### config.mk
export PLATFORM = asap7
export DESIGN_NAME = seq_array_mult
export DESIGN_NICKNAME = d
export VERILOG_FILES = /design/src/rtl/seq_array_mult.sv
export SDC_FILE = /design/constraint.sdc
export NUM_CORES = 1
export LEC_CHECK = 0
export BUFFER_PORTS_ARGS = -buffer_cell BUFx4_ASAP7_75t_R
export CORE_UTILIZATION = 65
export CORNER = BC
export CTS_BUF_LIST = BUFx16f_ASAP7_75t_R
export DETAILED_ROUTE_END_ITERATION = 10
export PLACE_DENSITY = 0.9
export SETUP_SLACK_MARGIN = 40.0
export SYNTH_ARGS = -nofsm -noshare
export SYNTH_HDL_FRONTEND = slang
export SYNTH_SLANG_ARGS = --single-unit
### constraint.sdc
# times in ps, capacitances in fF
create_clock -name clk -period 1012 [get_ports clk]
set_clock_uncertainty 20 [all_clocks]
set_input_delay 50.6 -clock clk [delete_from_list [all_inputs] [get_ports clk]]
set_output_delay 50.6 -clock clk [all_outputs]
set_load 2 [all_outputs]
### src/rtl/seq_array_mult.sv
// Sequential shift-and-add multiplier: one multiplier bit per cycle, WIDTH cycles per product.
// Optional signed mode via macro SIGNED_MODE_EN (adds port sgn).
module seq_array_mult #(
  parameter int unsigned WIDTH = 8
) (
  input  logic               clk,
  input  logic               rst,
  input  logic               in_valid,
  output logic               in_ready,
  input  logic [WIDTH-1:0]   a,
  input  logic [WIDTH-1:0]   b,
`ifdef SIGNED_MODE_EN
  input  logic               sgn,
`endif
  output logic               out_valid,
  input  logic               out_ready,
  output logic [2*WIDTH-1:0] p,
  output logic               busy
);

  localparam int unsigned PW   = 2 * WIDTH;
  localparam int unsigned CntW = $clog2(WIDTH);

  typedef enum logic [1:0] {StIdle, StCalc, StDone} state_e;

  state_e            state_q, state_d;
  logic [PW-1:0]     mcand_q, mcand_d;
  logic [WIDTH-1:0]  mplier_q, mplier_d;
  logic [PW-1:0]     acc_q, acc_d;
  logic [CntW-1:0]   cnt_q, cnt_d;
  logic [PW-1:0]     addend;
  logic              last_bit;
`ifdef SIGNED_MODE_EN
  logic              sgn_q, sgn_d;
`endif

  assign last_bit  = (cnt_q == CntW'(WIDTH - 1));
  assign addend    = mplier_q[0] ? mcand_q : '0;
  assign in_ready  = (state_q == StIdle);
  assign out_valid = (state_q == StDone);
  assign busy      = (state_q != StIdle);
  assign p         = (state_q == StDone) ? acc_q : '0;

  always_comb begin
    state_d  = state_q;
    mcand_d  = mcand_q;
    mplier_d = mplier_q;
    acc_d    = acc_q;
    cnt_d    = cnt_q;
`ifdef SIGNED_MODE_EN
    sgn_d    = sgn_q;
`endif
    unique case (state_q)
      StIdle: begin
        if (in_valid) begin
          state_d  = StCalc;
          cnt_d    = '0;
          acc_d    = '0;
          mplier_d = b;
`ifdef SIGNED_MODE_EN
          mcand_d  = {{WIDTH{sgn & a[WIDTH-1]}}, a};
          sgn_d    = sgn;
`else
          mcand_d  = {{WIDTH{1'b0}}, a};
`endif
        end
      end
      StCalc: begin
`ifdef SIGNED_MODE_EN
        // The multiplier MSB carries negative weight in two's complement.
        if (sgn_q && last_bit) acc_d = acc_q - addend;
        else                   acc_d = acc_q + addend;
`else
        acc_d = acc_q + addend;
`endif
        mcand_d  = mcand_q << 1;
        mplier_d = mplier_q >> 1;
        cnt_d    = cnt_q + CntW'(1);
        if (last_bit) state_d = StDone;
      end
      StDone: begin
        if (out_ready) state_d = StIdle;
      end
      default: state_d = StIdle;
    endcase
  end

  always_ff @(posedge clk) begin
    if (rst) begin
      state_q  <= StIdle;
      mcand_q  <= '0;
      mplier_q <= '0;
      acc_q    <= '0;
      cnt_q    <= '0;
`ifdef SIGNED_MODE_EN
      sgn_q    <= 1'b0;
`endif
    end else begin
      state_q  <= state_d;
      mcand_q  <= mcand_d;
      mplier_q <= mplier_d;
      acc_q    <= acc_d;
      cnt_q    <= cnt_d;
`ifdef SIGNED_MODE_EN
      sgn_q    <= sgn_d;
`endif
    end
  end

endmodule

==> impl_metrics.env, run 1 <==
export IMPL_hold_viol_final=0
export IMPL_die_area_um2=126
export IMPL_worstPathMaxFanout=28
export IMPL_finalNetCount=477
export IMPL_start_util_pct=67.4
export IMPL_tightestPinTransition_ps=180
export IMPL_drive_gt1_share_pct=32.4
export IMPL_synth_cell_type_count=41
export IMPL_ys_seq_area_share_pct=23.8
export IMPL_fp_dieW_um=11.2
export IMPL_hold_path_startpoint="mplier_q[4]$_SDFFE_PP0P_"
export IMPL_final_area_um2=59.5
export IMPL_cts_num_sinks=45
export IMPL_relSlewSlack_pct=43.6
export IMPL_via_per_inst=8.20
export IMPL_num_rows=33
export IMPL_fillCellCount=368
export IMPL_critPathArrivalTime_ps=424
export IMPL_slowest_delay_ps=97
export IMPL_ys_ff_latch=45
export IMPL_grt_usage_pct=11.0
export IMPL_die_y_um=11.2
export IMPL_cts_buffer_depth=2
export IMPL_rrSetupSlack_ps=590
export IMPL_htreeDepth=2
export IMPL_drc=0
export IMPL_tns_ps=0
export IMPL_synth_fp_nets=476
export IMPL_wl_per_cell_um=2.14
export IMPL_ys_async_sr_fraction_pct=0
export IMPL_cts_setup_buffers=0
export IMPL_reg2reg_from="mplier_q[0]$_SDFFE_PP0P_"
export IMPL_p_per_area_mw_per_mm2=3090
export IMPL_syn_cell_area_um2=55.1
export IMPL_grt_first_pass_wirelength_um=1820
export IMPL_hold_end="mplier_q[4]$_SDFFE_PP0P_"
export IMPL_finalWeightedCongestion=0.579
export IMPL_timing_critical_path_buf_inv=1
export IMPL_grt_overflow_total=0
export IMPL_antenna_left=0
export IMPL_power_ir_vdd_worst_mv=1.15
export IMPL_critical_path_class="reg2reg"
export IMPL_ioPinCount=39
export IMPL_cts_tree="done"
export IMPL_drv_cap=0
export IMPL_required_ps=1014
export IMPL_synthTopCellsByArea="DFFHQNx1 24%, AOI211x1 5.4%, BUFx2 4.6%"
export IMPL_num_vias=4286
export IMPL_yosysWarningCount=1
export IMPL_totalWireLength_um=1120
export IMPL_ys_top_cells_by_count="45 x DFFHQNx1, 45 x INVx1, 35 x BUFx2"
export IMPL_maxSlewViolCount=0
export IMPL_grt_setup_unrepaired="no"
export IMPL_drtPass1Iterations=4
export IMPL_total_power_w=0.000184
export IMPL_ff2ff_path_depth=10
export IMPL_hold_depth=1
export IMPL_cp_top_family="compound AO/OA/AOI/OAI gates"
export IMPL_synth_main_ff_cell="DFFHQNx1"
export IMPL_start_kind="register"
export IMPL_synth_top_area_share_pct=23.8
export IMPL_coreArea_um2=81.8
export IMPL_syn2layout_area_growth_pct=7.88
export IMPL_multi_input_area_um2=36.2
export IMPL_leakagePower_nw=37.4
export IMPL_fmax_mhz=2370
export IMPL_setup_violations_final=0
export IMPL_min_period_ps=422
export IMPL_yosys_area_top_type="DFFHQNx1"
export IMPL_whs_ps=19.9
export IMPL_place_hpwl_um=768
export IMPL_grt_max_degree=35
export IMPL_postCtsHoldBufs=0
export IMPL_synth_area_per_cell_um2=0.121
export IMPL_numPortBuffers=38
export IMPL_cts_resized=0
export IMPL_fin_crit_sh_pct=41.7
export IMPL_outcome="complete, no violations"
export IMPL_cts_clk_slew_worst_paths_ps=11
export IMPL_drtIter0Drc=156
export IMPL_antennaDiodeCount=0
export IMPL_hold_class="reg2reg"
export IMPL_ctsRootBufferMaster="BUFx16f"
export IMPL_cp_cell_sequence="BUFx3 -> NOR2x1 -> FAx1 -> AOI221x1 -> AO221x1 -> AO32x1 -> AO21x1 -> XNOR2x2 -> OA211x2 -> AOI21x1"
export IMPL_ff_latch_area_um2=13.1
export IMPL_postPlaceCellArea_um2=57.3
export IMPL_worstSetupEndpointType="register"
export IMPL_netlist_instances=455
export IMPL_cts_buffers=5
export IMPL_slowest_stage="DFFHQNx1"
export IMPL_clk_latency_ps=33
export IMPL_first_global_vias=3984
export IMPL_rr_endpoint="acc_q[8]$_SDFFE_PP0P_"
## how the worst max path moves through the flow
stage	slack (ps)	startpoint	endpoint	depth (start not counted)
after global placement	607	mplier_q[0]$_SDFFE_PP0P_	acc_q[12]$_SDFFE_PP0P_	10
after detailed placement	599	mplier_q[0]$_SDFFE_PP0P_	acc_q[12]$_SDFFE_PP0P_	10
final	590	mplier_q[0]$_SDFFE_PP0P_	acc_q[8]$_SDFFE_PP0P_	10
after floorplan	635	mplier_q[0]$_SDFFE_PP0P_	acc_q[8]$_SDFFE_PP0P_	13
after global routing	578	mplier_q[0]$_SDFFE_PP0P_	acc_q[8]$_SDFFE_PP0P_	10
after CTS	602	mplier_q[0]$_SDFFE_PP0P_	acc_q[12]$_SDFFE_PP0P_	10
## cells by family (layout without fill, tap and decap cells)
logic type	after synthesis	in the layout	synth area share [%]
and+or+nand+nor	165	165	28.0
xor gates and xnor gates	20	20	5.93
AOI/OAI and AO/OA	123	123	29.4
buffers and inverters	93	95	10.6
adders and majority gates	9	9	2.28
DFF	45	45	23.8
## placed cells by master (no fill, tap or decap), types with 18 or more instances in the layout
cell | netlist | layout
AND2x2 | 28 | 28
AND3x1 | 26 | 26
INVx1 | 45 | 45
DFFHQNx1 | 45 | 45
OA211x2 | 18 | 18
BUFx4 | 0 | 38
NAND2x1 | 23 | 23
OR3x1 | 23 | 23
## metal layers
metal / track usage [%] / wire (um) / share of wire [%]
M6: 0 / 0 / 0
M2: 24.9 / 396 / 35
M3: 23.2 / 563 / 50
M4: 2.84 / 134 / 12
M7: 0 / 0 / 0
M5: 2.41 / 25 / 2.2
## final cells by class
class                   count  area share, %
clock buffers               5           2.70
clock inverters             3          0.858
inverters                  47           3.51
multi-input cells         317           60.8
flip-flops and latches     45           22.1
well taps                  66           3.24
repair buffers             40           6.82
## metrics by stage
| step | setup slack [ps] | cells | util [%] |
|---|---|---|---|
| floorplan | 635 | 455 | - |
| global placement | 607 | 515 | 70.1 |
| detailed placement | 599 | 515 | 70.1 |
| CTS | 602 | 523 | 72.7 |
| global route | 578 | 523 | 72.7 |
| finish | 590 | 523 | 72.7 |
## sequential cells by signal, indices dropped and copies added (netlist names)
register,cells
acc_q,16
cnt_q,3
mcand_q,16
mplier_q,8
state_q,2
## power by group
group / internal [W] / switching, W
registers: 0.0000712 / 0.00000711
logic: 0.0000120 / 0.0000146
clock network: 0.0000474 / 0.0000316
No activity file was read; power rests on OpenSTA's default activity.
==> run 2, diff against run 1 <==
ABC_AREA = 1   (was default)
CORE_UTILIZATION = 54   (was 65)
PLACE_DENSITY = 0.8   (was 0.9)
clock period = 340 ps   (was 1012 ps; I/O delays follow)
==> run 2 against run 1 <==
Compared with the run above: design area increased by 1.5%; combinational power rose to 3.6 times the previous value; synthesized cell count grew 2.0%; worst hold slack worse by 17 ps; sequential power increased to 2.8 times the previous value; largest power group unchanged; highest routed layer unchanged; register-to-register slack got worse by 510 ps; via count down 11%; total power grew to 3.2 times the previous value; largest cell class unchanged; non-clock buffer count rose by 12.
==> impl_metrics.env, run 2 <==
export IMPL_cts_num_sinks=45
export IMPL_cts_clk_slew_worst_paths_ps=12
export IMPL_first_global_vias=3658
export IMPL_wl_m4_um=69
export IMPL_drtIter0Drc=45
export IMPL_relSlewSlack_pct=53.2
export IMPL_power_ir_vdd_worst_mv=4.44
export IMPL_synthTopCellsByArea="DFFHQNx1 25%, AOI21x1 9.9%, NAND2x1 8.8%"
export IMPL_total_power_w=0.000593
export IMPL_synth_main_ff_cell="DFFHQNx1"
export IMPL_num_vias=3802
export IMPL_final_cell_mix="69 x INVx1, 53 x NAND2x1, 45 x AOI21x1, 45 x DFFHQNx1, 43 x NOR2x1"
export IMPL_place_hpwl_um=757
export IMPL_ys_async_sr_fraction_pct=0
export IMPL_totalWireLength_um=988
export IMPL_fmax_mhz=3800
export IMPL_yosys_area_top_type="DFFHQNx1"
export IMPL_antennaDiodeCount=0
export IMPL_grt_overflow_total=0
export IMPL_p_per_area_mw_per_mm2=9820
export IMPL_instances_no_fill=574
export IMPL_drive_gt1_share_pct=29.3
export IMPL_grt_usage_pct=9.11
export IMPL_cts_resized=0
export IMPL_num_rows=36
export IMPL_ctsRootBufferMaster="BUFx16f"
export IMPL_slowest_stage="DFFHQNx1"
export IMPL_maxSlewViolCount=0
export IMPL_cts_setup_buffers=0
export IMPL_fp_dieW_um=11.9
export IMPL_fin_crit_sh_pct=77.3
export IMPL_required_ps=340
export IMPL_whs_ps=2.41
export IMPL_layout_commonest_cell="INVx1"
export IMPL_ioPinCount=39
export IMPL_hold_viol_final=0
export IMPL_leakagePower_nw=39.6
export IMPL_hold_class="in2reg"
export IMPL_synth_top_area_share_pct=24.8
export IMPL_start_kind="register"
export IMPL_ys_seq_area_share_pct=24.8
export IMPL_syn_cell_area_um2=52.9
export IMPL_critPathArrivalTime_ps=263
export IMPL_route_m3_wl_um=509
export IMPL_hold_path_startpoint="b[1]"
export IMPL_synth_fp_nets=485
export IMPL_dp_cells=560
export IMPL_drtPass1Iterations=4
export IMPL_reg2reg_from="mplier_q[0]$_SDFFE_PP0P_"
export IMPL_htreeDepth=2
export IMPL_utilization_pct=63.2
export IMPL_coreArea_um2=95.5
export IMPL_cts_tree="done"
export IMPL_setup_violations_final=0
export IMPL_min_period_ps=263
export IMPL_syn2layout_area_growth_pct=14.2
export IMPL_drt_m2_wl_um=384
export IMPL_fillCellCount=523
export IMPL_ys_ff_latch=45
export IMPL_grt_setup_unrepaired="no"
export IMPL_via_per_inst=6.62
export IMPL_outcome="complete, no violations"
export IMPL_numPortBuffers=38
export IMPL_critical_path_class="reg2reg"
export IMPL_finalWeightedCongestion=0.570
export IMPL_path_common_cell="AOI21x1"
export IMPL_cts_buffer_depth=2
export IMPL_grt_max_degree=34
export IMPL_finalNetCount=522
export IMPL_worstPathMaxFanout=8
export IMPL_grt_first_pass_wirelength_um=1660
export IMPL_cts_buffers=5
export IMPL_tns_ps=0
export IMPL_yosysMostFrequentCell="INVx1"
export IMPL_die_y_um=11.9
export IMPL_clk_latency_ps=34
export IMPL_reg_top3="acc_q: 16 flops, mcand_q: 16 flops, mplier_q: 8 flops"
export IMPL_drc=0
export IMPL_die_area_um2=141
export IMPL_yosysWarningCount=1
export IMPL_worstSetupEndpointType="register"
export IMPL_synth_area_per_cell_um2=0.114
export IMPL_postCtsHoldBufs=6
export IMPL_ys_top_cells_by_count="68 x INVx1, 53 x NAND2x1, 45 x AOI21x1, 45 x DFFHQNx1, 43 x NOR2x1"
export IMPL_slowest_delay_ps=45
export IMPL_synth_cell_type_count=27
export IMPL_netlist_instances=464
export IMPL_antenna_left=0
export IMPL_wl_per_cell_um=1.72
export IMPL_start_util_pct=55.4
export IMPL_critical_path_startpoint="mplier_q[0]$_SDFFE_PP0P_"
export IMPL_drv_cap=0
export IMPL_routed_top_layer="M5"
export IMPL_cp_cell_sequence="BUFx3 -> NOR2x1 -> FAx1 -> INVx1 -> NAND3x1 -> AOI21x1 -> NAND2x1 -> NAND2x1 -> AOI21x1 -> OAI21x1 -> AOI21x1"
export IMPL_tightestPinTransition_ps=150
[run 2: cell count changes in the layout (fill, tap and decap cells not counted), moves of 11 or more]
cell,change
AO21x1,+12
AOI211x1,-16
AOI21x1,+34
INVx1,+24
NAND2x1,+30
NOR2x1,+26
NOR2x2,+12
OA21x2,+11
OR3x1,-23
OR4x1,-13
XNOR2x2,-12
XOR2x2,+15
[run 2: routing by layer]
layer	global-route usage, %	vias to the layer above
M3	19.1	175
M5	2.13	0
M2	20.8	2025
M6	0	0
M4	2.14	28
M7	0	-
M1	-	1574
[run 2: path summary, 6_finish.rpt]
kind / to / slack [ps] / cells past startpoint
worst max-delay path: acc_q[8]$_SDFFE_PP0P_ / 77 / 11
worst min-delay path: mplier_q[1]$_SDFFE_PP0P_ / 2 / 3
worst max register to register: acc_q[8]$_SDFFE_PP0P_ / 77 / 11
worst min register to register: mcand_q[15]$_SDFFE_PP0P_ / 29 / 2
[run 2: power by group]
group | leakage, nW | internal (W) | switching, W
Sequential | 7.34 | 0.000212 | 0.00000905
Clock | 2.30 | 0.000187 | 0.0000871
Combinational | 29.9 | 0.0000426 | 0.0000543
Total | 39.6 | 0.000442 | 0.000151
[run 2: stage by stage]
step                instance area [um2]  setup WS [ps]
floorplan                          52.9           92.0
global placement                   57.6           81.5
detailed placement                 57.6           77.7
CTS                                60.4           79.1
global route                       60.4           69.1
finish                             60.4           77.1
[run 2: critical path, delay by kind of cell (launching register included)]
kind | cells | cell delay [ps]
fa+ha+maj | 1 | 20
flops | 1 | 45
buf+inv | 2 | 46
compound gates | 4 | 50
simple gates | 4 | 66
[run 2: cell type report]
| class | instances | area, um2 | share of cell area [%] |
|---|---|---|---|
| well taps | 72 | 2.10 | 3.48 |
| inverters | 69 | 3.03 | 5.02 |
| clock inverters | 1 | 0.0437 | 0.0724 |
| flip-flops and latches | 45 | 13.1 | 21.7 |
| clock buffers | 7 | 2.25 | 3.72 |
| multi-input cells | 328 | 34.8 | 57.7 |
| repair buffers | 52 | 5.02 | 8.31 |
[run 2: cell families after synthesis]
logic type / share of synthesized area [%]
flops: 24.8
buf+inv: 9.35
compound gates: 28.3
fa+ha+maj: 0.386
xor+xnor: 6.42
simple gates: 30.7
==> run 3, diff against run 2 <==
clock period = 230 ps   (was 340 ps; I/O delays follow)
==> run 3 against run 2 <==
Compared with the run above: the flow now finishes with violations (negative hold slack, negative setup slack); critical endpoint is now acc_q[11]$_SDFFE_PP0P_; design area up 8.4%; highest routed layer unchanged; critical path depth unchanged; die area unchanged; register-to-register slack worse by 90 ps; total power up 53%; core utilization up 5.3 points; first-iteration DRC count up 42%.
==> impl_metrics.env, run 3 (synthesis gave the netlist of run 2 again) <==
export IMPL_outcome="finished with violations"
export IMPL_violations="negative hold slack, negative setup slack"
export IMPL_grt_usage_pct=9.70
export IMPL_leakagePower_nw=45.4
export IMPL_final_area_um2=65.5
export IMPL_tns_ps=-91.0
export IMPL_setup_violations_final=11
export IMPL_reg_top3="acc_q: 16 flops, mcand_q: 16 flops, mplier_q: 8 flops"
export IMPL_ioPinCount=39
export IMPL_min_period_ps=243
export IMPL_drv_cap=0
export IMPL_routed_top_layer="M5"
export IMPL_cp_cell_sequence="BUFx6f -> BUFx6f -> NOR2x2 -> XOR2x2 -> NOR2x2 -> AOI21x1 -> OAI21x1 -> AOI21x1 -> OR2x2 -> NAND2x1 -> AOI21x1"
export IMPL_hold_class="in2reg"
export IMPL_clk_latency_ps=33
export IMPL_totalWireLength_um=1070
export IMPL_cts_buffer_depth=2
export IMPL_wl_m4_um=102
export IMPL_first_global_vias=3876
export IMPL_ff2ff_path_depth=11
export IMPL_route_m3_wl_um=560
export IMPL_worstSetupEndpointType="register"
export IMPL_dp_cells=593
export IMPL_grt_setup_unrepaired="yes"
export IMPL_place_hpwl_um=798
export IMPL_postCtsHoldBufs=13
export IMPL_drt_m2_wl_um=380
export IMPL_postPlaceCellArea_um2=60.9
export IMPL_hold_viol_final=12
export IMPL_antennaDiodeCount=0
export IMPL_final_cell_mix="65 x INVx1, 51 x NAND2x1, 45 x AOI21x1, 45 x DFFHQNx1, 44 x BUFx3"
export IMPL_instances_no_fill=624
export IMPL_critPathArrivalTime_ps=246
export IMPL_whs_ps=-18.4
export IMPL_fillCellCount=469
export IMPL_layout_commonest_cell="INVx1"
export IMPL_htreeDepth=2
export IMPL_slowest_stage="DFFHQNx1"
export IMPL_maxSlewViolCount=0
export IMPL_cts_tree="done"
export IMPL_numPortBuffers=38
export IMPL_num_rows=36
export IMPL_cts_num_sinks=45
export IMPL_relSlewSlack_pct=82.7
export IMPL_total_power_w=0.000904
export IMPL_multi_input_area_um2=35.2
export IMPL_required_ps=232
export IMPL_drive_gt1_share_pct=37.1
export IMPL_start_kind="register"
export IMPL_cts_clk_slew_worst_paths_ps=10
export IMPL_power_ir_vdd_worst_mv=6.55
export IMPL_die_area_um2=141
export IMPL_fin_crit_sh_pct=106
export IMPL_die_y_um=11.9
export IMPL_finalNetCount=572
export IMPL_path_common_cell="AOI21x1"
export IMPL_ff_latch_area_um2=13.1
export IMPL_ctsRootBufferMaster="BUFx16f"
export IMPL_finalWeightedCongestion=0.583
export IMPL_start_util_pct=55.4
export IMPL_timing_critical_path_buf_inv=2
export IMPL_critical_path_class="reg2reg"
export IMPL_num_vias=4058
export IMPL_drtIter0Drc=64
export IMPL_fmax_mhz=4110
export IMPL_setup_slack_ps=-13.1
export IMPL_wl_per_cell_um=1.71
export IMPL_coreArea_um2=95.5
export IMPL_grt_overflow_total=0
export IMPL_crit_cells=11
export IMPL_grt_first_pass_wirelength_um=1760
export IMPL_via_per_inst=6.50
export IMPL_syn2layout_area_growth_pct=23.8
export IMPL_grt_max_degree=32
export IMPL_worstPathMaxFanout=5
export IMPL_fp_dieW_um=11.9
export IMPL_slowest_delay_ps=40
export IMPL_antenna_left=0
export IMPL_tightestPinTransition_ps=55.4
export IMPL_cts_buffers=5
export IMPL_drtPass1Iterations=3
export IMPL_p_per_area_mw_per_mm2=13800
export IMPL_hold_depth=2
export IMPL_cp_top_family="compound AO/OA/AOI/OAI gates"
export IMPL_drc=0
[run 3: cell count changes in the layout (fill, tap and decap cells not counted), moves of 2 or more]
cell,delta
BUFx3,+36
BUFx2,+7
NAND2x2,+2
BUFx6f,+6
INVx2,+3
INVx1,-4
NAND2x1,-2
[run 3: stage by stage]
stage / setup WS [ps] / util, %
2_1_floorplan: -12.3 / -
3_3_place_gp: -12.5 / 63.8
3_5_place_dp: -16.2 / 63.8
4_1_cts: -10.5 / 67.7
5_1_grt: -19.9 / 68.5
6_report: -13.1 / 68.5
[run 3: what timing repair did]
item	in CTS	in global routing
endpoints found under the setup margin	14	41
pin swaps	8	0
setup buffers	4	6
gates resized for setup	4	8
endpoints found under the hold margin	23	12
[run 3: layout make-up]
cell class	instances	area share (%)
clock buffer	7	3.43
inverter	69	4.74
timing repair buffer	102	14.8
multi-input combinational	328	53.7
tap	72	3.21
clock inverter	1	0.0668
sequential	45	20.0
[run 3: metal layers]
| metal | track usage, % | vias up |
|---|---|---|
| M1 | - | 1673 |
| M2 | 21.1 | 2147 |
| M3 | 21.1 | 211 |
| M4 | 2.54 | 27 |
| M5 | 2.19 | 0 |
| M6 | 0 | 0 |
| M7 | 0 | - |
[run 3: report_power, final]
| part | internal (W) | total, W | switching [W] |
|---|---|---|---|
| clock network | 0.000277 | 0.000408 | 0.000131 |
| logic | 0.0000810 | 0.000169 | 0.0000876 |
| registers | 0.000314 | 0.000328 | 0.0000134 |
[run 3: path summary, 6_finish.rpt]
check	start	endpoint	slack [ps]
max	mplier_q[0]$_SDFFE_PP0P_	acc_q[11]$_SDFFE_PP0P_	-13
min	rst	acc_q[15]$_SDFFE_PP0P_	-18
max reg2reg	mplier_q[0]$_SDFFE_PP0P_	acc_q[11]$_SDFFE_PP0P_	-13
min reg2reg	mcand_q[15]$_SDFFE_PP0P_	mcand_q[15]$_SDFFE_PP0P_	29
